This run uses the ASAP7 PDK with modified .lib files. The gates' delay, capacitance and power values were changed, so the results differ from those of the original ASAP7. The other PDK files (.lef, .gds, wire RC) are unchanged.

===== config.mk =====
export PLATFORM = asap7
export DESIGN_NAME = button_counter_ctrl
export DESIGN_NICKNAME = d
export VERILOG_FILES = /design/src/rtl/button_counter_ctrl.sv
export SDC_FILE = /design/constraint.sdc
export NUM_CORES = 1
export LEC_CHECK = 0
export BC_NLDM_LIB_FILES = /design/modified/asap7sc7p5t_AO_RVT_FF_nldm_211120.lib /design/modified/asap7sc7p5t_INVBUF_RVT_FF_nldm_220122.lib /design/modified/asap7sc7p5t_OA_RVT_FF_nldm_211120.lib /design/modified/asap7sc7p5t_SIMPLE_RVT_FF_nldm_211120.lib /design/modified/asap7sc7p5t_SEQ_RVT_FF_nldm_220123.lib
export BUFFER_PORTS_ARGS = -buffer_cell BUFx4_ASAP7_75t_R
export CORE_ASPECT_RATIO = 0.5
export CORE_UTILIZATION = 30
export CORNER = BC
export DETAILED_ROUTE_END_ITERATION = 16
export PLACE_DENSITY = 0.59
export SKIP_LAST_GASP = 1
export SYNTH_ARGS = -nofsm -noshare
export SYNTH_HDL_FRONTEND = slang
export SYNTH_SLANG_ARGS = --single-unit
export TNS_END_PERCENT = 100

===== constraint.sdc =====
# times in ps, capacitances in fF
create_clock -name clk -period 305 [get_ports clk]
set_input_delay 0 -clock clk [delete_from_list [all_inputs] [get_ports clk]]
set_output_delay 0 -clock clk [all_outputs]
set_load 1 [all_outputs]

===== src/rtl/button_counter_ctrl.sv =====
// Two-button up/down value controller: synchronise, debounce on a prescaled tick,
// generate press/auto-repeat steps and keep a bounded value with wrap or saturate.
module button_counter_ctrl #(
    parameter int unsigned TICK_DIV     = 500_000,
    parameter int unsigned DEBOUNCE_N   = 3,
    parameter int unsigned REPEAT_EN    = 1,
    parameter int unsigned HOLD_TICKS   = 25,
    parameter int unsigned REPEAT_TICKS = 5,
    parameter int unsigned BTN_ACTIVE   = 1,
    parameter int unsigned DATA_W       = 4,
    parameter int unsigned MIN_VAL      = 0,
    parameter int unsigned MAX_VAL      = 9,
    parameter int unsigned INIT_VAL     = 2,
    parameter int unsigned STEP         = 1,
    parameter int unsigned WRAP         = 1
) (
    input  logic              clk,
    input  logic              rst,
    input  logic              button_add,
    input  logic              button_sub,
    output logic [DATA_W-1:0] button_data,
    output logic              add_evt,
    output logic              sub_evt,
    output logic              limit_evt
);

    localparam int unsigned TICK_W  = $clog2(TICK_DIV);
    localparam int unsigned DB_W    = $clog2(DEBOUNCE_N + 1);
    localparam int unsigned CNT_MAX = (HOLD_TICKS > REPEAT_TICKS) ? HOLD_TICKS : REPEAT_TICKS;
    localparam int unsigned CNT_W   = $clog2(CNT_MAX + 1);
    localparam int unsigned VW      = DATA_W + 1;
    localparam int unsigned NB      = 2;

    localparam logic          ACT    = 1'(BTN_ACTIVE);
    localparam logic [VW-1:0] HI_THR = VW'(MAX_VAL - STEP);
    localparam logic [VW-1:0] LO_THR = VW'(MIN_VAL + STEP);
    localparam logic [VW-1:0] STEP_V = VW'(STEP);

    typedef enum logic [1:0] {
        S_IDLE   = 2'd0,
        S_HOLD   = 2'd1,
        S_REPEAT = 2'd2
    } state_t;

    // Index 0 is the add button, index 1 the sub button throughout.
    logic [NB-1:0]     raw_c;
    logic [NB-1:0]     sync1_q;
    logic [NB-1:0]     sync2_q;
    logic [NB-1:0]     p_c;
    logic [TICK_W-1:0] div_q;
    logic              tick_c;
    logic [NB-1:0]     db_q;
    logic [NB-1:0]     db_d;
    logic [DB_W-1:0]   filt_q [NB];
    logic [DB_W-1:0]   filt_d [NB];
    logic [NB-1:0]     press_c;
    logic [NB-1:0]     release_c;
    state_t            state_q [NB];
    state_t            state_d [NB];
    logic [CNT_W-1:0]  hcnt_q [NB];
    logic [CNT_W-1:0]  hcnt_d [NB];
    logic [NB-1:0]     step_c;
    logic [NB-1:0]     req_q;
    logic [VW-1:0]     cur_c;

    assign raw_c  = {button_sub, button_add};
    assign p_c    = sync2_q ^ {NB{~ACT}};
    assign tick_c = (div_q == TICK_W'(TICK_DIV - 1));
    assign cur_c  = {1'b0, button_data};

    // Pin synchronisers, reset to the released level.
    always_ff @(posedge clk) begin
        if (rst) begin
            sync1_q <= {NB{~ACT}};
            sync2_q <= {NB{~ACT}};
        end else begin
            sync1_q <= raw_c;
            sync2_q <= sync1_q;
        end
    end

    // Sample-tick prescaler.
    always_ff @(posedge clk) begin
        if (rst) begin
            div_q <= '0;
        end else if (tick_c) begin
            div_q <= '0;
        end else begin
            div_q <= div_q + TICK_W'(1);
        end
    end

    // Consecutive-sample filter; a flip reports press (0->1) or release (1->0).
    always_comb begin
        db_d      = db_q;
        filt_d    = filt_q;
        press_c   = '0;
        release_c = '0;
        for (int b = 0; b < NB; b++) begin
            if (tick_c) begin
                if (p_c[b] != db_q[b]) begin
                    if (filt_q[b] == DB_W'(DEBOUNCE_N - 1)) begin
                        db_d[b]      = ~db_q[b];
                        filt_d[b]    = '0;
                        press_c[b]   = ~db_q[b];
                        release_c[b] = db_q[b];
                    end else begin
                        filt_d[b] = filt_q[b] + DB_W'(1);
                    end
                end else begin
                    filt_d[b] = '0;
                end
            end
        end
    end

    always_ff @(posedge clk) begin
        if (rst) begin
            db_q <= '0;
            for (int b = 0; b < NB; b++) begin
                filt_q[b] <= '0;
            end
        end else begin
            db_q <= db_d;
            for (int b = 0; b < NB; b++) begin
                filt_q[b] <= filt_d[b];
            end
        end
    end

    // Repeat FSM next state; release wins over a coincident repeat.
    always_comb begin
        state_d = state_q;
        hcnt_d  = hcnt_q;
        step_c  = '0;
        for (int b = 0; b < NB; b++) begin
            if (release_c[b]) begin
                state_d[b] = S_IDLE;
                hcnt_d[b]  = '0;
            end else if (tick_c) begin
                case (state_q[b])
                    S_IDLE: begin
                        if (press_c[b]) begin
                            state_d[b] = S_HOLD;
                            hcnt_d[b]  = '0;
                            step_c[b]  = 1'b1;
                        end
                    end
                    S_HOLD: begin
                        if (REPEAT_EN != 0) begin
                            if (hcnt_q[b] == CNT_W'(HOLD_TICKS - 1)) begin
                                state_d[b] = S_REPEAT;
                                hcnt_d[b]  = '0;
                                step_c[b]  = 1'b1;
                            end else begin
                                hcnt_d[b] = hcnt_q[b] + CNT_W'(1);
                            end
                        end
                    end
                    S_REPEAT: begin
                        if (hcnt_q[b] == CNT_W'(REPEAT_TICKS - 1)) begin
                            hcnt_d[b] = '0;
                            step_c[b] = 1'b1;
                        end else begin
                            hcnt_d[b] = hcnt_q[b] + CNT_W'(1);
                        end
                    end
                    default: begin
                        state_d[b] = S_IDLE;
                        hcnt_d[b]  = '0;
                    end
                endcase
            end
        end
    end

    always_ff @(posedge clk) begin
        if (rst) begin
            for (int b = 0; b < NB; b++) begin
                state_q[b] <= S_IDLE;
                hcnt_q[b]  <= '0;
            end
            req_q <= '0;
        end else begin
            for (int b = 0; b < NB; b++) begin
                state_q[b] <= state_d[b];
                hcnt_q[b]  <= hcnt_d[b];
            end
            req_q <= step_c;
        end
    end

    // Value update and event pulses, one clk after the registered request.
    always_ff @(posedge clk) begin
        if (rst) begin
            button_data <= DATA_W'(INIT_VAL);
            add_evt     <= 1'b0;
            sub_evt     <= 1'b0;
            limit_evt   <= 1'b0;
        end else begin
            add_evt   <= 1'b0;
            sub_evt   <= 1'b0;
            limit_evt <= 1'b0;
            case (req_q)
                2'b01: begin
                    add_evt <= 1'b1;
                    if (cur_c > HI_THR) begin
                        button_data <= (WRAP != 0) ? DATA_W'(MIN_VAL) : DATA_W'(MAX_VAL);
                        limit_evt   <= 1'b1;
                    end else begin
                        button_data <= DATA_W'(cur_c + STEP_V);
                    end
                end
                2'b10: begin
                    sub_evt <= 1'b1;
                    if (cur_c < LO_THR) begin
                        button_data <= (WRAP != 0) ? DATA_W'(MAX_VAL) : DATA_W'(MIN_VAL);
                        limit_evt   <= 1'b1;
                    end else begin
                        button_data <= DATA_W'(cur_c - STEP_V);
                    end
                end
                default: ;
            endcase
        end
    end

endmodule


===== asap7_excerpts/config.mk =====
# From asap7/config.mk (excerpt)
# The design's config.mk overrides what is set with ?=.
export DONT_USE_CELLS          = *x1p*_ASAP7* *xp*_ASAP7*
export DONT_USE_CELLS          += SDF* ICG*
export IO_PLACER_H             ?= M4
export IO_PLACER_V             ?= M5
export MIN_ROUTING_LAYER       ?= M2
export MIN_CLK_ROUTING_LAYER   ?= M4
export MAX_ROUTING_LAYER       ?= M7

===== asap7_excerpts/tech.lef =====
# From asap7/lef/asap7_tech_1x_201209.lef (excerpt)
LAYER M1
  TYPE ROUTING ;
  DIRECTION VERTICAL ;
  PITCH 0.036 ;
  WIDTH 0.018 ;
END M1
LAYER M2
  TYPE ROUTING ;
  DIRECTION HORIZONTAL ;
  WIDTH 0.018 ;
  PITCH 0.045 0.036 ;
END M2
LAYER M3
  TYPE ROUTING ;
  DIRECTION VERTICAL ;
  PITCH 0.036 ;
  WIDTH 0.018 ;
END M3
LAYER M4
  TYPE ROUTING ;
  DIRECTION HORIZONTAL ;
  PITCH 0.048 ;
  WIDTH 0.024 ;
END M4
LAYER M5
  TYPE ROUTING ;
  DIRECTION VERTICAL ;
  PITCH 0.048 ;
  WIDTH 0.024 ;
END M5
LAYER M6
  TYPE ROUTING ;
  DIRECTION HORIZONTAL ;
  PITCH 0.064 ;
  WIDTH 0.032 ;
END M6
LAYER M7
  TYPE ROUTING ;
  DIRECTION VERTICAL ;
  PITCH 0.064 ;
  WIDTH 0.032 ;
  TYPE ROUTING ;
  DIRECTION VERTICAL ;
END M7
# From asap7/lef/asap7sc7p5t_28_R_1x_220121a.lef (excerpt)
SITE asap7sc7p5t
  CLASS CORE ;
  SIZE 0.054 BY 0.270 ;
END asap7sc7p5t

===== asap7_excerpts/setRC.tcl =====
# From asap7/setRC.tcl (excerpt)
# Resistance in kohm and capacitance in fF, per um of wire. Final timing uses extracted values instead.
set_layer_rc -layer M2 -resistance 4.62311E-02 -capacitance 1.84542E-01
set_layer_rc -layer M3 -resistance 3.63251E-02 -capacitance 1.53955E-01
set_layer_rc -layer M4 -resistance 2.03083E-02 -capacitance 1.89434E-01
set_layer_rc -layer M5 -resistance 1.93005E-02 -capacitance 1.71593E-01
set_layer_rc -layer M6 -resistance 1.18619E-02 -capacitance 1.76146E-01
set_layer_rc -layer M7 -resistance 1.25311E-02 -capacitance 1.47030E-01
set_wire_rc -signal -resistance 3.23151E-02 -capacitance 1.73323E-01
set_wire_rc -clock -resistance 5.13971E-02 -capacitance 1.44549E-01

===== asap7_excerpts/modified/cells.lib =====
/* Modified .lib (not the original ASAP7 values) */
/* An excerpt, not the whole library; the values are the modified ones that the flow read. Cells:
   for some kinds of gate, the type with the most instances after synthesis of run 1. It also covers
   part of the worst setup path after layout of run 1. Delay tables are given for some arcs of that
   path, cut to the rows and columns near its slews and loads. Further tables are examples, with
   their first few index points only. All files have the units and conditions of the first.
   Everything else is left out. */
/* /design/modified/asap7sc7p5t_AO_RVT_FF_nldm_211120.lib (modified) */
library (asap7sc7p5t_AO_RVT_FF_nldm_211120) {
  delay_model : table_lookup;
  capacitive_load_unit (1,ff);
  leakage_power_unit : "1pW";
  time_unit : "1ps";
  voltage_unit : "1V";
  nom_voltage : 0.77;
  lu_table_template (delay_template_7x7_x1) {
    variable_1 : input_net_transition;
    variable_2 : total_output_net_capacitance;
  }
  cell (AO21x1_ASAP7_75t_R) {
    area : 0.08748;
    leakage_power () {
      value : 61.5113;
    }
    pin (Y) {
      direction : output;
      function : "(A1 * A2) + (B)";
      timing () {
        related_pin : "A1";
        timing_sense : positive_unate;
        timing_type : combinational;
        cell_rise (delay_template_7x7_x1) {
          index_1 ("5, 10");
          index_2 ("0.72, 1.44");
          values ( \
            "10.7058, 12.6808", \
            "11.4681, 13.4463" \
          );
        }
      }
    }
    pin (A1) {
      direction : input;
      capacitance : 0.725409;
      rise_capacitance : 0.725409;
      fall_capacitance : 0.715568;
    }
    pin (A2) {
      direction : input;
      capacitance : 0.741982;
      rise_capacitance : 0.741982;
      fall_capacitance : 0.741781;
    }
    pin (B) {
      direction : input;
      capacitance : 0.742322;
      rise_capacitance : 0.733377;
      fall_capacitance : 0.742322;
    }
  }
}
/* /design/modified/asap7sc7p5t_INVBUF_RVT_FF_nldm_220122.lib (modified) */
library (asap7sc7p5t_INVBUF_RVT_FF_nldm_211120) {
  lu_table_template (delay_template_7x7_x1) {
    variable_1 : input_net_transition;
    variable_2 : total_output_net_capacitance;
  }
  power_lut_template (power_template_7x7_x1) {
    variable_1 : input_transition_time;
    variable_2 : total_output_net_capacitance;
  }
  cell (BUFx2_ASAP7_75t_R) {
    area : 0.0729;
    leakage_power () {
      value : 76.5412;
    }
    pin (Y) {
      direction : output;
      function : "A";
      timing () {
        related_pin : "A";
        timing_sense : positive_unate;
        timing_type : combinational;
        cell_rise (delay_template_7x7_x1) {
          index_1 ("5, 10");
          index_2 ("1.44, 2.88, 5.76");
          values ( \
            "6.54483, 7.72436, 9.81592", \
            "7.33125, 8.50777, 10.6006" \
          );
        }
      }
    }
    pin (A) {
      direction : input;
      capacitance : 0.54819;
      rise_capacitance : 0.54819;
      fall_capacitance : 0.547871;
    }
  }
  cell (INVx1_ASAP7_75t_R) {
    area : 0.04374;
    leakage_power () {
      value : 28.7023;
    }
    pin (Y) {
      direction : output;
      function : "!A";
      timing () {
        related_pin : "A";
        timing_sense : negative_unate;
        timing_type : combinational;
        cell_rise (delay_template_7x7_x1) {
          index_1 ("5, 10");
          index_2 ("0.72, 1.44");
          values ( \
            "2.57403, 3.55277", \
            "3.30653, 4.38621" \
          );
        }
      }
      internal_power () {
        related_pin : "A";
        rise_power (power_template_7x7_x1) {
          index_1 ("5, 10, 20");
          index_2 ("0.72, 1.44");
          values ( \
            "0.120208, 0.123803", \
            "0.115739, 0.117903", \
            "0.1173, 0.118146" \
          );
        }
      }
    }
    pin (A) {
      direction : input;
      capacitance : 0.943528;
      rise_capacitance : 0.943476;
      fall_capacitance : 0.943528;
    }
  }
}
/* /design/modified/asap7sc7p5t_OA_RVT_FF_nldm_211120.lib (modified) */
library (asap7sc7p5t_OA_RVT_FF_nldm_211120) {
  lu_table_template (delay_template_7x7_x1) {
    variable_1 : input_net_transition;
    variable_2 : total_output_net_capacitance;
  }
  cell (OA21x2_ASAP7_75t_R) {
    area : 0.10206;
    leakage_power () {
      value : 137.336;
    }
    pin (Y) {
      direction : output;
      function : "(A1 * B) + (A2 * B)";
      timing () {
        related_pin : "A2";
        timing_sense : positive_unate;
        timing_type : combinational;
        cell_rise (delay_template_7x7_x1) {
          index_1 ("5, 10");
          index_2 ("1.44, 2.88, 5.76");
          values ( \
            "11.5629, 13.4928, 16.8148", \
            "12.6104, 14.54, 17.8583" \
          );
        }
      }
    }
    pin (A1) {
      direction : input;
      capacitance : 0.556521;
      rise_capacitance : 0.549108;
      fall_capacitance : 0.556521;
    }
    pin (A2) {
      direction : input;
      capacitance : 0.583641;
      rise_capacitance : 0.583641;
      fall_capacitance : 0.583579;
    }
    pin (B) {
      direction : input;
      capacitance : 0.572689;
      rise_capacitance : 0.572689;
      fall_capacitance : 0.566327;
    }
  }
}
/* /design/modified/asap7sc7p5t_SIMPLE_RVT_FF_nldm_211120.lib (modified) */
library (asap7sc7p5t_SIMPLE_RVT_FF_nldm_250407) {
  lu_table_template (delay_template_7x7) {
    variable_1 : input_net_transition;
    variable_2 : total_output_net_capacitance;
  }
  power_lut_template (power_template_7x7) {
    variable_1 : input_transition_time;
    variable_2 : total_output_net_capacitance;
  }
  cell (AND3x1_ASAP7_75t_R) {
    area : 0.08748;
    cell_leakage_power : 88.9856;
    leakage_power () {
      value : 88.9856;
    }
    pin (Y) {
      direction : output;
      function : "(A * B * C)";
      internal_power () {
        related_pin : "C";
        rise_power (power_template_7x7) {
          index_1 ("5, 10, 20");
          index_2 ("0.72, 1.44");
          values ( \
            "0.293321, 0.301287", \
            "0.284672, 0.292552", \
            "0.276647, 0.281802" \
          );
        }
      }
    }
    pin (A) {
      direction : input;
      capacitance : 0.653322;
      rise_capacitance : 0.652422;
      fall_capacitance : 0.653322;
    }
    pin (B) {
      direction : input;
      capacitance : 0.612447;
      rise_capacitance : 0.612447;
      fall_capacitance : 0.601276;
    }
    pin (C) {
      direction : input;
      capacitance : 0.645417;
      rise_capacitance : 0.645417;
      fall_capacitance : 0.633478;
    }
  }
  cell (AND4x1_ASAP7_75t_R) {
    area : 0.10206;
    pin (Y) {
      direction : output;
      function : "(A * B * C * D)";
      timing () {
        related_pin : "A";
        timing_sense : positive_unate;
        timing_type : combinational;
        cell_rise (delay_template_7x7) {
          index_1 ("10, 20, 40");
          index_2 ("0.72, 1.44");
          values ( \
            "14.7401, 16.8454", \
            "16.6317, 18.7274", \
            "19.3941, 21.5294" \
          );
        }
      }
      timing () {
        related_pin : "D";
        timing_sense : positive_unate;
        timing_type : combinational;
        cell_rise (delay_template_7x7) {
          index_1 ("5, 10");
          index_2 ("0.72, 1.44");
          values ( \
            "15.7247, 17.8323", \
            "16.1604, 18.2661" \
          );
        }
      }
    }
    pin (A) {
      direction : input;
      capacitance : 0.65759;
      rise_capacitance : 0.656388;
      fall_capacitance : 0.65759;
    }
    pin (B) {
      direction : input;
      capacitance : 0.613859;
      rise_capacitance : 0.613859;
      fall_capacitance : 0.603316;
    }
    pin (C) {
      direction : input;
      capacitance : 0.612111;
      rise_capacitance : 0.612111;
      fall_capacitance : 0.600632;
    }
    pin (D) {
      direction : input;
      capacitance : 0.630056;
      rise_capacitance : 0.630056;
      fall_capacitance : 0.617848;
    }
  }
  cell (AND5x1_ASAP7_75t_R) {
    area : 0.11664;
    pin (Y) {
      direction : output;
      function : "(A * B * C * D * E)";
      timing () {
        related_pin : "E";
        timing_sense : positive_unate;
        timing_type : combinational;
        cell_rise (delay_template_7x7) {
          index_1 ("5, 10");
          index_2 ("5.76, 11.52");
          values ( \
            "31.5782, 43.1948", \
            "32.045, 43.6604" \
          );
        }
      }
    }
    pin (A) {
      direction : input;
      capacitance : 0.565781;
      rise_capacitance : 0.563914;
      fall_capacitance : 0.565781;
    }
    pin (B) {
      direction : input;
      capacitance : 0.521039;
      rise_capacitance : 0.521039;
      fall_capacitance : 0.510908;
    }
    pin (C) {
      direction : input;
      capacitance : 0.519626;
      rise_capacitance : 0.519626;
      fall_capacitance : 0.508592;
    }
    pin (D) {
      direction : input;
      capacitance : 0.519304;
      rise_capacitance : 0.519304;
      fall_capacitance : 0.507665;
    }
    pin (E) {
      direction : input;
      capacitance : 0.560405;
      rise_capacitance : 0.560405;
      fall_capacitance : 0.547897;
    }
  }
  cell (NAND2x1_ASAP7_75t_R) {
    area : 0.08748;
    cell_leakage_power : 94.1994;
    leakage_power () {
      value : 94.1994;
    }
    pin (Y) {
      direction : output;
      function : "(!A) + (!B)";
      timing () {
        related_pin : "A";
        timing_sense : negative_unate;
        timing_type : combinational;
        cell_rise (delay_template_7x7) {
          index_1 ("5, 10");
          index_2 ("0.72, 1.44");
          values ( \
            "5.9713, 7.51304", \
            "7.23336, 8.78431" \
          );
        }
      }
    }
    pin (A) {
      direction : input;
      capacitance : 1.43504;
      rise_capacitance : 1.43504;
      fall_capacitance : 1.39026;
    }
    pin (B) {
      direction : input;
      capacitance : 1.43713;
      rise_capacitance : 1.43499;
      fall_capacitance : 1.43713;
    }
  }
  cell (NOR2x1_ASAP7_75t_R) {
    area : 0.08748;
    cell_leakage_power : 66.9744;
    leakage_power () {
      value : 66.9744;
    }
    pin (Y) {
      direction : output;
      function : "(!A * !B)";
      timing () {
        related_pin : "A";
        timing_sense : negative_unate;
        timing_type : combinational;
        cell_rise (delay_template_7x7) {
          index_1 ("5, 10, 20");
          index_2 ("0.72, 1.44");
          values ( \
            "6.58985, 8.42458", \
            "7.77353, 9.66682", \
            "9.29849, 11.5558" \
          );
        }
      }
    }
    pin (A) {
      direction : input;
      capacitance : 1.38359;
      rise_capacitance : 1.33699;
      fall_capacitance : 1.38359;
    }
    pin (B) {
      direction : input;
      capacitance : 1.40232;
      rise_capacitance : 1.40232;
      fall_capacitance : 1.39983;
    }
  }
  cell (OR3x1_ASAP7_75t_R) {
    area : 0.08748;
    cell_leakage_power : 64.798;
    leakage_power () {
      value : 64.798;
    }
    pin (Y) {
      direction : output;
      function : "(A) + (B) + (C)";
      timing () {
        related_pin : "A";
        timing_sense : positive_unate;
        timing_type : combinational;
        cell_rise (delay_template_7x7) {
          index_1 ("5, 10, 20");
          index_2 ("0.72, 1.44");
          values ( \
            "5.19248, 6.27437", \
            "5.92394, 7.00721", \
            "6.92307, 8.02194" \
          );
        }
      }
    }
    pin (A) {
      direction : input;
      capacitance : 0.614473;
      rise_capacitance : 0.614473;
      fall_capacitance : 0.613319;
    }
    pin (B) {
      direction : input;
      capacitance : 0.576396;
      rise_capacitance : 0.565372;
      fall_capacitance : 0.576396;
    }
    pin (C) {
      direction : input;
      capacitance : 0.607492;
      rise_capacitance : 0.595173;
      fall_capacitance : 0.607492;
    }
  }
  cell (XOR2x2_ASAP7_75t_R) {
    area : 0.16038;
    cell_leakage_power : 127.753;
    leakage_power () {
      value : 127.753;
    }
    pin (Y) {
      direction : output;
      function : "(A * !B) + (!A * B)";
      timing () {
        related_pin : "A";
        timing_sense : non_unate;
        timing_type : combinational;
        cell_rise (delay_template_7x7) {
          index_1 ("5, 10, 20");
          index_2 ("1.44, 2.88");
          values ( \
            "12.909, 14.3537", \
            "13.729, 15.176", \
            "15.1551, 16.6033" \
          );
        }
      }
    }
    pin (A) {
      direction : input;
      capacitance : 0.896243;
      rise_capacitance : 0.826847;
      fall_capacitance : 0.896243;
    }
    pin (B) {
      direction : input;
      capacitance : 0.973566;
      rise_capacitance : 0.973566;
      fall_capacitance : 0.96768;
    }
  }
}
/* /design/modified/asap7sc7p5t_SEQ_RVT_FF_nldm_220123.lib (modified) */
library (asap7sc7p5t_SEQ_RVT_FF_nldm_220123) {
  lu_table_template (delay_template_7x7) {
    variable_1 : input_net_transition;
    variable_2 : total_output_net_capacitance;
  }
  power_lut_template (passive_power_template_7x1) {
    variable_1 : input_transition_time;
  }
  cell (DFFHQNx1_ASAP7_75t_R) {
    area : 0.2916;
    leakage_power () {
      value : 152.205;
    }
    pin (QN) {
      direction : output;
      function : "IQN";
      timing () {
        related_pin : "CLK";
        timing_sense : non_unate;
        timing_type : rising_edge;
        cell_rise (delay_template_7x7) {
          index_1 ("5, 10, 20");
          index_2 ("1.44, 2.88, 5.76");
          values ( \
            "28.9272, 33.1757, 40.2866", \
            "30.1231, 34.3763, 41.5033", \
            "32.1555, 36.4031, 43.5153" \
          );
        }
      }
    }
    pin (CLK) {
      direction : input;
      capacitance : 0.600311;
      rise_capacitance : 0.595066;
      fall_capacitance : 0.600311;
      internal_power () {
        when : "(!D * !QN)";
        fall_power (passive_power_template_7x1) {
          index_1 ("5, 10");
          values ( \
            "0.518256, 0.514073" \
          );
        }
      }
    }
    pin (D) {
      direction : input;
      capacitance : 0.714552;
      rise_capacitance : 0.714552;
      fall_capacitance : 0.712144;
    }
    ff (IQN,IQNN) {
      clocked_on : "CLK";
      next_state : "!D";
    }
  }
}

The following results are with the modified .lib, not the original.
; ---- After elaboration in Yosys (flattened, before gate mapping)
; Cells that the tools add are included.
[word_totals]
reg_bits = 52
[classes]
eq_ne = 19
add_sub_neg = 7
n_reduce_logical = 14
n_lt_le_gt_ge = 2
n_mux = 46
n_bitwise = 5
[ops]
columns = op, count
row1 = two-way mux 5 bit, 6
row2 = case mux 5 bit (3 select lines), 2
row3 = two-way mux 1 bit, 22
row4 = "adder 19 x 1 -> 19 bit, second input constant", 1
row5 = "== test 19 bit, second input constant", 1
row6 = two-way mux 2 bit, 8
row7 = case mux 2 bit (3 select lines), 2
row8 = "adder 5 x 1 -> 5 bit, second input constant", 2
row9 = "== test 2 bit, second input constant", 5
row10 = "== test 5 x 3 -> 1 bit, second input constant", 2
row11 = "== test 5 bit, second input constant", 2
row12 = two-way mux 4 bit, 2
row13 = "inequality test 2 bit, second input constant", 4
row14 = case mux 4 bit (2 select lines), 1
row15 = AND reduction 4 bit, 2
row16 = "== test 2 x 1 -> 1 bit, second input constant", 3
row17 = case mux 1 bit (3 select lines), 2
row18 = AND reduction 3 bit, 2
row19 = OR reduction 2 bit, 3
row20 = OR reduction 3 bit, 2
row21 = NOT 1 bit, 5
row22 = "adder 2 x 1 -> 2 bit, second input constant", 2
row23 = "adder 4 x 1 -> 4 bit, second input constant", 1
row24 = "> comparator 4 bit, second input constant", 1
row25 = 7 further kinds, 10

; ---- Logic depth before layout (Yosys ltp)
; Gate-level depths: netlist of run 1.
[logic_depth]
word_depth = 6
mapped_depth = 7
depth_no_buf = 6

; ---- Least setup slack after synthesis of run 1
; No wires, ideal clock.
[synth_timing]
path_kind = flip-flop to flip-flop
start = register div_q[9]
end = register hcnt_q[7] in the netlist's numbering
t_required_ps = 293.4
setup_slack_ps = 152.5
stages_incl_launch_ff = 8
setup_time_ps = 11.6
t_arrival_ps = 140.8
cell_sequence = DFFHQNx1 -> AND4x1 -> AND5x1 -> AND3x1 -> BUFx6f -> AND3x4 -> AND4x1 -> OA21x2
[synth_via]
elab_chain_len = 4
[synth_lines]
columns = item, line
row1 = start: declaration, 50  ; logic [TICK_W-1:0] div_q;
row2 = start signal: assignment, 89  ; div_q <= div_q + TICK_W'(1);
row3 = == test 19 bit *, 68  ; assign tick_c = (div_q == TICK_W'(TICK_DIV - 1));
row4 = two-way mux 1 bit, 100  ; if (tick_c) begin
row5 = inequality test 2 bit (no line), --
row6 = AND reduction 2 bit (no line), --
row7 = end signal: indexed assignment, 187  ; hcnt_q[b] <= hcnt_d[b];
row8 = end: declaration, 60  ; logic [CNT_W-1:0] hcnt_q [NB];
; Every way passes the cells marked *; elsewhere a longest branch is shown, timed or not.
; A chain may end at the register's enable or synchronous reset.

; ---- Worst setup path after layout of run 1
; Same ends and word-level chain as after synthesis.

; ---- The excerpt's cells in the synthesized netlist of run 1
[synth_cells_by_type]
columns = cell_type, count, area_um2
row1 = DFFHQNx1, 52, 15.163
row2 = INVx1, 42, 1.837
row3 = AND3x1, 27, 2.362
row4 = NAND2x1, 19, 1.662
row5 = OA21x2, 18, 1.837
row6 = OR3x1, 17, 1.487
row7 = BUFx2, 16, 1.166
row8 = AND4x1, 15, 1.531
row9 = NOR2x1, 15, 1.312
row10 = AO21x1, 14, 1.225
row11 = XOR2x2, 7, 1.123
row12 = AND5x1, 3, 0.350
row13 = types not in the excerpt (20), 80, 8.865
row14 = all cells, 325, 39.920

; ---- Slew, load and delay along the final worst setup path of run 1
; With extracted wires. A load is pins plus wire; the timer also models wire resistance, so a delay can differ from the table's value at that load.
[layout_path_start]
path_kind = flip-flop to flip-flop
launch_clk_at_ps = 22.5
[layout_path_arcs]
columns = cell_type, arc, edge_in_out, input_wire_delay_ps, input_transition_ps, fanout, load_fF, cell_delay_ps
row1 = DFFHQNx1, CLK to QN, rise to rise, 0.0, 12.2, 6, 4.87, 39.6
row2 = AND4x1, A to Y, rise to rise, 0.2, 30.1, 1, 0.76, 18.1
row3 = AND5x1, E to Y, rise to rise, 0.1, 7.9, 2, 2.51, 25.2
row4 = AND3x1, C to Y, rise to rise, 0.1, 16.3, 19, 17.96, 45.5
row5 = AND3x4, A to Y, rise to rise, 3.4, 86.2, 4, 3.18, 24.1
row6 = AND4x1, D to Y, rise to rise, 0.2, 9.2, 1, 0.73, 16.1
row7 = OA21x2, A2 to Y, rise to rise, 0.1, 7.7, 1, 0.80, 11.3
[layout_capture]
t_arrival_ps = 206.6
t_required_ps = 322.0
setup_slack_ps = 115.4

The following results are with the modified .lib, not the original.
==> metrics.cfg, run 1 <==
[logic_synthesis]
yosys.area.top_type=DFFHQNx1
synthCells=325
synth_area_um2=39.92
synth_warnings=1
synthFlopType=DFFHQNx1
ys_top_cells_by_area=DFFHQNx1 (38%), AND3x1 (5.9%), INVx1 (4.6%)
synth_seq_cells=52
synth_fp_nets=329
syn_avg_cell_area_um2=0.1228
synth-async-reset-ratio=0
yosysTopAreaCellShare=0.3798
synth_cell_types=32
ys_seq_area_frac=0.3798

[floorplan]
die_w_um=18.31
core_area_um2=127.3
die_y_um=10.16
die_area_um2=186.0
start_util=0.3137
top_level_ports=11
fp-row-count=29

[placement]
gp_congestion=0.5564
place_area_um2=41.23
dp_slack_ps=112.4
port_buffers=10
dp.cells=375
dpl.hpwl_um=433.7

[clock_network]
clockBufferDepth=2
post-cts-setup-buffers=0
root_buffer=BUFx4
clkLatencyLatePin_ps=23
cts_max_level=2
cts.sinks=52
path_clk_slew_ps=13
cts_buffers=5
cts_tree=done

[finish]
area_growth_pct=7.195
final_cell_mix=DFFHQNx1 (52), INVx1 (42), AND3x1 (27)
final_nets=338
drive_gt1_frac=0.2866
design_area_um2=42.79
antenna_cells=0
fin_cells=393
final_common_cell=DFFHQNx1
num-fill-cells=618

[hold_path]
min_path_type=in2reg
holdPathEnd=sync1_q[0]
hold_start=button_add
hold_path_depth=5

[grt]
track_usage=0.04168
grt_pass1_wl_mm=1.036
use_m3=0.07915
grtUsagem2=0.09824
grt_pass1_vias=2380
use_m4=0.01344
grt_overflow_total=0
busiest_layer=M2
grt_max_degree=23

[timing]
fin_crit_sh=0.6215
tns_ps=0
hold_violations=0
slew_headroom=0.7286
finalClockSkew_ps=2.641
period_needed_ps=189.6
setup_ws_ps=115.4
setup_viol=0
max_freq_mhz=5275
max_slew.worst_pin.slew_ps=86.84
grt_setup_unrepaired=no
slew_viol_final=0

[detailed_routing]
ant_nets=0
route.vias.total=2625
viasPerCell=6.679
drt_iter0_markers=78
wl_um=617
drc=0
firstDrtPassIters=4
post_drt_wl_per_cell_um=1.570

[worst_setup_path]
worstReg2RegEnd=hcnt_q[7]
crit_fanout=19
max_stage_delay_ps=46
end_kind=flop
ff2ff_setup_slack_ps=115
slowest_stage=AND3x1
critPathKind=reg2reg
r2r-start=div_q[9]
startpoint_type=flop
cp_data_arrival_time_ps=207
reg2regPathDepth=6
crit_required_ps=322
cp_common_cell=AND4x1
cp_cell_sequence=AND4x1, AND5x1, AND3x1, AND3x4, AND4x1, OA21x2

[job]
maxCapViolCount=0

[pwr]
leakage_nw=29.57
vdd_drop_max_mv=3.531
powerDensity_mw_per_mm2=8468

[run_status]
status=completed

## final cells by class
class                      instances  area [um^2]  area share
timing repair buffer              20        1.750     0.04089
clock buffer                       7       0.7582     0.01772
tap                               58        1.691     0.03952
multi-input combinational        213        21.52      0.5029
clock inverter                     1      0.07290    0.001704
sequential                        52        15.16      0.3543
inverter                          42        1.837     0.04293
## worst max-delay path, delay by kind of cell (launching register included)
family | cells | cell delay, ps
flops | 1 | 40
compound gates | 1 | 11
simple gates | 5 | 129
## flip-flops by register name, indices dropped and copies added, names as in the netlist
signal	flops
add_evt	1
button_data	4
db_q	2
div_q	19
filt_q	4
hcnt_q	10
limit_evt	1
p_c	2
req_q	2
state_q	4
sub_evt	1
sync1_q	2
## metrics by stage
stage,hold slack [ps],power [mW],util
2_1_floorplan,1.143,0.2023,-
3_3_place_gp,9.422,0.2042,0.3240
3_5_place_dp,9.442,0.2043,0.3240
4_1_cts,1.217,0.3655,0.3362
5_1_grt,0.9147,0.3732,0.3362
6_report,1.597,0.3624,0.3362
## routing by layer
metal	wire [um]	vias up
M3	287	72
M1	-	1128
M6	0	0
M7	0	-
M5	10	0
M2	288	1412
M4	30	13
## synth_stat cells, drive strengths merged, types with 15 or more instances
cell type,count
AND2,22
OR3,17
DFFHQN,52
AND3,28
NOR2,15
AND4,15
BUF,18
AO21,15
OA21,18
INV,42
NAND2,19
## where the power goes
group | internal [mW] | switching (mW)
clock | 0.0684 | 0.0925
combinational | 0.00709 | 0.00725
sequential | 0.184 | 0.00276
total | 0.260 | 0.103
## what timing repair did
action / in CTS / in global routing
hold buffers: 10 / 0
hold endpoints to repair: 10 / 0
resized for setup: 0 / 0
## kinds of logic (layout without fill, tap and decap cells)
kind of cell | after synthesis | in the layout | synth area share
compound gates | 64 | 64 | 0.1749
buf+inv | 60 | 70 | 0.08108
flops | 52 | 52 | 0.3798
simple gates | 141 | 141 | 0.3320
xor+xnor | 8 | 8 | 0.03214
## worst max-delay path by stage
stage,from,end,slack (ps),cells after the start
detailed placement,div_q[9],hcnt_q[7],112,6
finish,div_q[9],hcnt_q[7],115,6
floorplan,div_q[9],hcnt_q[7],153,7
global placement,div_q[9],hcnt_q[7],115,6
CTS,div_q[9],hcnt_q[7],116,6
global route,div_q[9],hcnt_q[7],110,6
Power figures use the tool's default switching activity.
==> inputs of run 2 (changes only) <==
Settings changed: PLACE_DENSITY 0.59 to 0.6.
Clock period 305 ps to 170 ps, I/O delays scaled along.
The following results are with the modified .lib, not the original.
==> metrics.cfg, run 2 (synthesized netlist as in run 1, its figures left out) <==
[run_status]
status=completed

[finish]
drive_gt1_frac=0.3191  ; +0.03252
fin_cells=409  ; +4.1%
largest-register=div_q
final_cell_mix=DFFHQNx1 (52), INVx1 (42), AND3x1 (27)
final_core_util=0.3469  ; +0.01065
largest_register_ffs=19  ; unchanged
top_regs=div_q: 19 flops, hcnt_q: 10 flops
antenna_cells=0  ; unchanged
final_nets=355  ; +5.0%
area_growth_pct=10.59
num-fill-cells=578  ; -6.5%
final_common_cell=DFFHQNx1

[floorplan]
start_util=0.3137  ; unchanged
die_w_um=18.31  ; unchanged
top_level_ports=11  ; unchanged
die_y_um=10.16  ; unchanged
core_area_um2=127.3  ; unchanged
fp-row-count=29  ; unchanged
die_area_um2=186.0  ; unchanged

[pwr]
leakage_nw=31.60  ; +6.9%
p_sw_mw=0.1839  ; +79%
swShare=0.2988  ; +0.01575
pwr-share-clk=0.409  ; -0.035
powerDensity_mw_per_mm2=13940  ; +65%
vdd_drop_max_mv=4.747  ; +34%
p_seq_frac=0.543  ; +0.027
p_int_mw=0.4316  ; +66%
p_comb_frac=0.049  ; +0.009

[clock_network]
root_buffer=BUFx4
cts_buffers=5  ; unchanged
cts_tree=done
cts_max_level=2  ; unchanged
path_clk_slew_ps=13  ; about the same
clockBufferDepth=2  ; unchanged
cts.sinks=52  ; unchanged
clkLatencyLatePin_ps=23  ; about the same

[timing]
finalClockSkew_ps=2.595  ; -0.04558 ps
max_slew.worst_pin.slew_ps=54.62  ; -32.21 ps
slew_viol_final=0  ; unchanged
tns_ps=0  ; unchanged
slew_headroom=0.8293  ; +0.1007
fin_crit_sh=0.9013  ; +0.2798
max_freq_mhz=6527  ; +24%
grt_setup_unrepaired=no
period_needed_ps=153.2  ; -36.34 ps
setup_ws_ps=16.78  ; -98.66 ps
setup_viol=0  ; unchanged
hold_violations=0  ; unchanged

[grt]
grt_pass1_vias=2456  ; +3.2%
track_usage=0.04292  ; +0.001244
grt_pass1_wl_mm=1.053  ; +1.6%
grt_overflow_total=0  ; unchanged
grt_max_degree=23  ; unchanged

[detailed_routing]
drt_iter0_markers=70  ; -10%
wl_m2_um=286  ; -0.69%
firstDrtPassIters=4  ; unchanged
viasPerCell=6.543  ; -2.0%
ant_nets=0  ; unchanged
post_drt_wl_per_cell_um=1.526  ; -2.8%
route.vias.total=2676  ; +1.9%
wl_um=624  ; +1.1%
wl_m4_um=32  ; +6.7%
wl_m3_um=293  ; +2.1%
drc=0  ; unchanged

[placement]
dpl.hpwl_um=445.9  ; +2.8%
gp_congestion=0.5682  ; +2.1%
dp_slack_ps=14.55  ; -97.85 ps
port_buffers=10  ; unchanged
dp.cells=392  ; +4.5%

[hold_path]
min_path_type=in2reg

[worst_setup_path]
critPathKind=reg2reg
crit_fanout=6  ; -13
cp_data_arrival_time_ps=170  ; -36 ps
max_stage_delay_ps=31  ; -15 ps
cp_cell_sequence=AND4x1, AND5x1, AND3x1, BUFx6f, AND2x4, AND4x1, OA21x2
cp_common_cell=AND4x1
startpoint_type=flop
crit_required_ps=187  ; -135 ps
ff2ff_setup_slack_ps=17  ; -99 ps
path_delay_family=simple AND/OR/NAND/NOR gates
slowest_stage=DFFHQNx1
end_kind=flop
worst-path-buf-inv=1  ; +1

[job]
maxCapViolCount=0  ; unchanged

-- run 2: cell count changes in the layout (fill, tap and decap cells not counted) --
cell   change
BUFx4      -1
INVx2      +1
BUFx3     +16
-- run 2: worst reg2reg max path, stage delays in order, from the launching register on --
cell	delay, ps
DFFHQNx1	31
AND4x1	17
AND5x1	25
AND3x1	25
BUFx6f	10
AND2x4	12
AND4x1	16
OA21x2	11
-- run 2: repair_timing --
item,CTS,global route
gates resized for setup,0,0
endpoints found under the hold margin,10,0
setup buffers,0,0
hold buffers,10,0
-- run 2: final cells by class --
| cell class | count | area, um^2 | share of cell area |
|---|---|---|---|
| Timing Repair Buffer | 37 | 3.295 | 0.07464 |
| Tap cell | 58 | 1.691 | 0.03831 |
| Clock inverter | 2 | 0.1312 | 0.002972 |
| Sequential cell | 52 | 15.16 | 0.3435 |
| Inverter | 42 | 1.837 | 0.04161 |
| Multi-Input combinational cell | 213 | 21.52 | 0.4875 |
| Clock buffer | 5 | 0.5103 | 0.01156 |
-- run 2: power groups by stage --
stage | Clock [mW] | Sequential, mW | Combinational, mW
floorplan | 0 | 0.345 | 0.0176
global placement | 0 | 0.344 | 0.0248
CTS | 0.258 | 0.334 | 0.0304
detailed placement | 0 | 0.344 | 0.0250
finish | 0.252 | 0.334 | 0.0300
global route | 0.269 | 0.334 | 0.0319
-- run 2: per-stage QoR --
stage,power (mW),hold slack [ps],instance area (um^2)
6_report,0.6155,1.864,44.15
2_1_floorplan,0.3629,1.143,39.92
3_3_place_gp,0.3691,9.201,42.78
5_1_grt,0.6354,2.104,44.15
3_5_place_dp,0.3693,9.449,42.78
4_1_cts,0.6228,1.716,44.15
-- run 2: per-layer routing --
metal,global-route usage,up-vias,share of wire
M3,0.08136,81,0.47
M7,0,-,0
M6,0,0,0
M2,0.1018,1420,0.46
M4,0.01344,14,0.051
M5,0.01171,0,0.019
M1,-,1161,-
-- run 2: path summary, 6_finish.rpt --
path              depth (start not counted)         end       start
setup / recovery                          7   hcnt_q[1]   div_q[11]
hold / removal                            5  sync1_q[1]  button_sub
setup reg to reg                          7   hcnt_q[1]   div_q[11]
hold reg to reg                           1      p_c[1]  sync1_q[1]
==> inputs of run 3 (changes only) <==
Settings changed: CORE_UTILIZATION 30 to 35, PLACE_DENSITY 0.6 to 0.66.
The following results are with the modified .lib, not the original.
==> metrics.cfg, run 3 (synthesized netlist as in run 1, its figures left out) <==
[finish]
final_common_cell=DFFHQNx1
largest-register=div_q
area_growth_pct=10.12
drive_gt1_frac=0.3152  ; -0.003902
design_area_um2=43.96  ; -0.43%
fin_cells=403  ; -1.5%
antenna_cells=0  ; unchanged
largest_register_ffs=19  ; unchanged
final_cell_mix=DFFHQNx1 (52), INVx1 (42), AND3x1 (27)
top_regs=div_q: 19 flops, hcnt_q: 10 flops
final_nets=353  ; -0.56%
num-fill-cells=563  ; -2.6%

[timing]
slew_headroom=0.8358  ; +0.006525
period_needed_ps=155.8  ; +2.582 ps
setup_viol=0  ; unchanged
fin_crit_sh=0.9165  ; +0.01519
hold_violations=0  ; unchanged
tns_ps=0  ; unchanged
finalClockSkew_ps=2.689  ; +0.09387 ps
max_freq_mhz=6418  ; -1.7%
grt_setup_unrepaired=no
max_slew.worst_pin.slew_ps=52.54  ; -2.088 ps
slew_viol_final=0  ; unchanged

[grt]
grt_pass1_vias=2488  ; +1.3%
grt_max_degree=23  ; unchanged
grt_pass1_wl_mm=1.060  ; +0.66%
grt_overflow_total=0  ; unchanged
track_usage=0.04868  ; +0.005761

[floorplan]
die_w_um=17.10  ; -6.6%
start_util=0.3635  ; +0.04980
top_level_ports=11  ; unchanged
die_y_um=9.552  ; -6.0%
fp-row-count=27  ; -6.9%
die_area_um2=163.4  ; -12%
core_area_um2=109.8  ; -14%

[detailed_routing]
wl_um=617  ; -1.1%
post_drt_wl_per_cell_um=1.531  ; +0.35%
firstDrtPassIters=4  ; unchanged
drc=0  ; unchanged
drt_iter0_markers=86  ; +23%
route.vias.total=2729  ; +2.0%
ant_nets=0  ; unchanged
viasPerCell=6.772  ; +3.5%

[clock_network]
path_clk_slew_ps=12  ; about the same
cts_max_level=2  ; unchanged
cts_tree=done
cts_buffers=5  ; unchanged
cts.sinks=52  ; unchanged
clkLatencyLatePin_ps=23  ; about the same
clockBufferDepth=2  ; unchanged
cts_resized=0  ; unchanged
root_buffer=BUFx4

[worst_setup_path]
startpoint_type=flop
crit_required_ps=187  ; about the same
end_kind=flop
critPathKind=reg2reg
cp_data_arrival_time_ps=172  ; +2 ps
crit_fanout=7  ; +1

[hold_path]
min_path_type=in2reg

[placement]
dpl.hpwl_um=442.3  ; -0.81%
gp_congestion=0.5695  ; +0.23%
port_buffers=10  ; unchanged
dp.cells=386  ; -1.5%
place_area_um2=42.43  ; -0.82%

[pwr]
vdd_drop_max_mv=4.082  ; -14%
powerDensity_mw_per_mm2=14830  ; +6.4%
leakage_nw=31.39  ; -0.66%

[job]
maxCapViolCount=0  ; unchanged

[run_status]
status=completed

==> run 3: cell type report <==
| class | instances | area (um^2) | area share |
|---|---|---|---|
| clock buffer | 7 | 0.8019 | 0.01824 |
| inverter | 42 | 1.837 | 0.04179 |
| multi-input combinational | 213 | 21.52 | 0.4896 |
| sequential | 52 | 15.16 | 0.3449 |
| tap | 54 | 1.575 | 0.03582 |
| timing repair buffer | 35 | 3.062 | 0.06965 |
==> run 3: path summary, 6_finish.rpt <==
kind	cells after the start	startpoint	to	slack, ps
max reg2reg	6	div_q[12]	hcnt_q[9]	14
min reg2reg	1	sync1_q[0]	p_c[0]	28
min	5	button_sub	sync1_q[1]	3
max	6	div_q[12]	hcnt_q[9]	14
==> run 3: power by group <==
| group | switching, mW | total (mW) | internal [mW] |
|---|---|---|---|
| clock | 0.160 | 0.288 | 0.128 |
| sequential | 0.00314 | 0.334 | 0.331 |
| combinational | 0.0153 | 0.0303 | 0.0149 |
| total | 0.178 | 0.652 | 0.474 |
==> run 3: worst max-delay path, cell delays in order, from the launching register on <==
cell	delay, ps
DFFHQNx1	35
AND4x1	17
AND5x1	25
AND3x1	26
AND3x4	19
AND4x1	16
OA21x2	11
==> run 3: metrics by stage <==
step | setup slack [ps] | utilization | hold slack [ps] | power, mW
after global routing | 10.17 | 0.4002 | 1.745 | 0.6686
after floorplan | 17.53 | - | 1.143 | 0.3629
after global placement | 12.81 | 0.3863 | 9.984 | 0.3690
final | 14.20 | 0.4002 | 2.616 | 0.6519
after CTS | 13.83 | 0.4002 | 1.784 | 0.6567
after detailed placement | 10.68 | 0.3863 | 10.15 | 0.3692
==> run 3: layer usage <==
layer	vias up	routed length (um)	track usage
M4	17	33	0.01512
M2	1464	283	0.1176
M3	91	286	0.08960
M6	0	0	0
M7	-	0	0
M5	0	13	0.01395
M1	1157	-	-
==> run 3: what timing repair did <==
action / in CTS / in global routing
hold buffers: 10 / 0
hold endpoints to repair: 7 / 0
setup buffers: 0 / 0
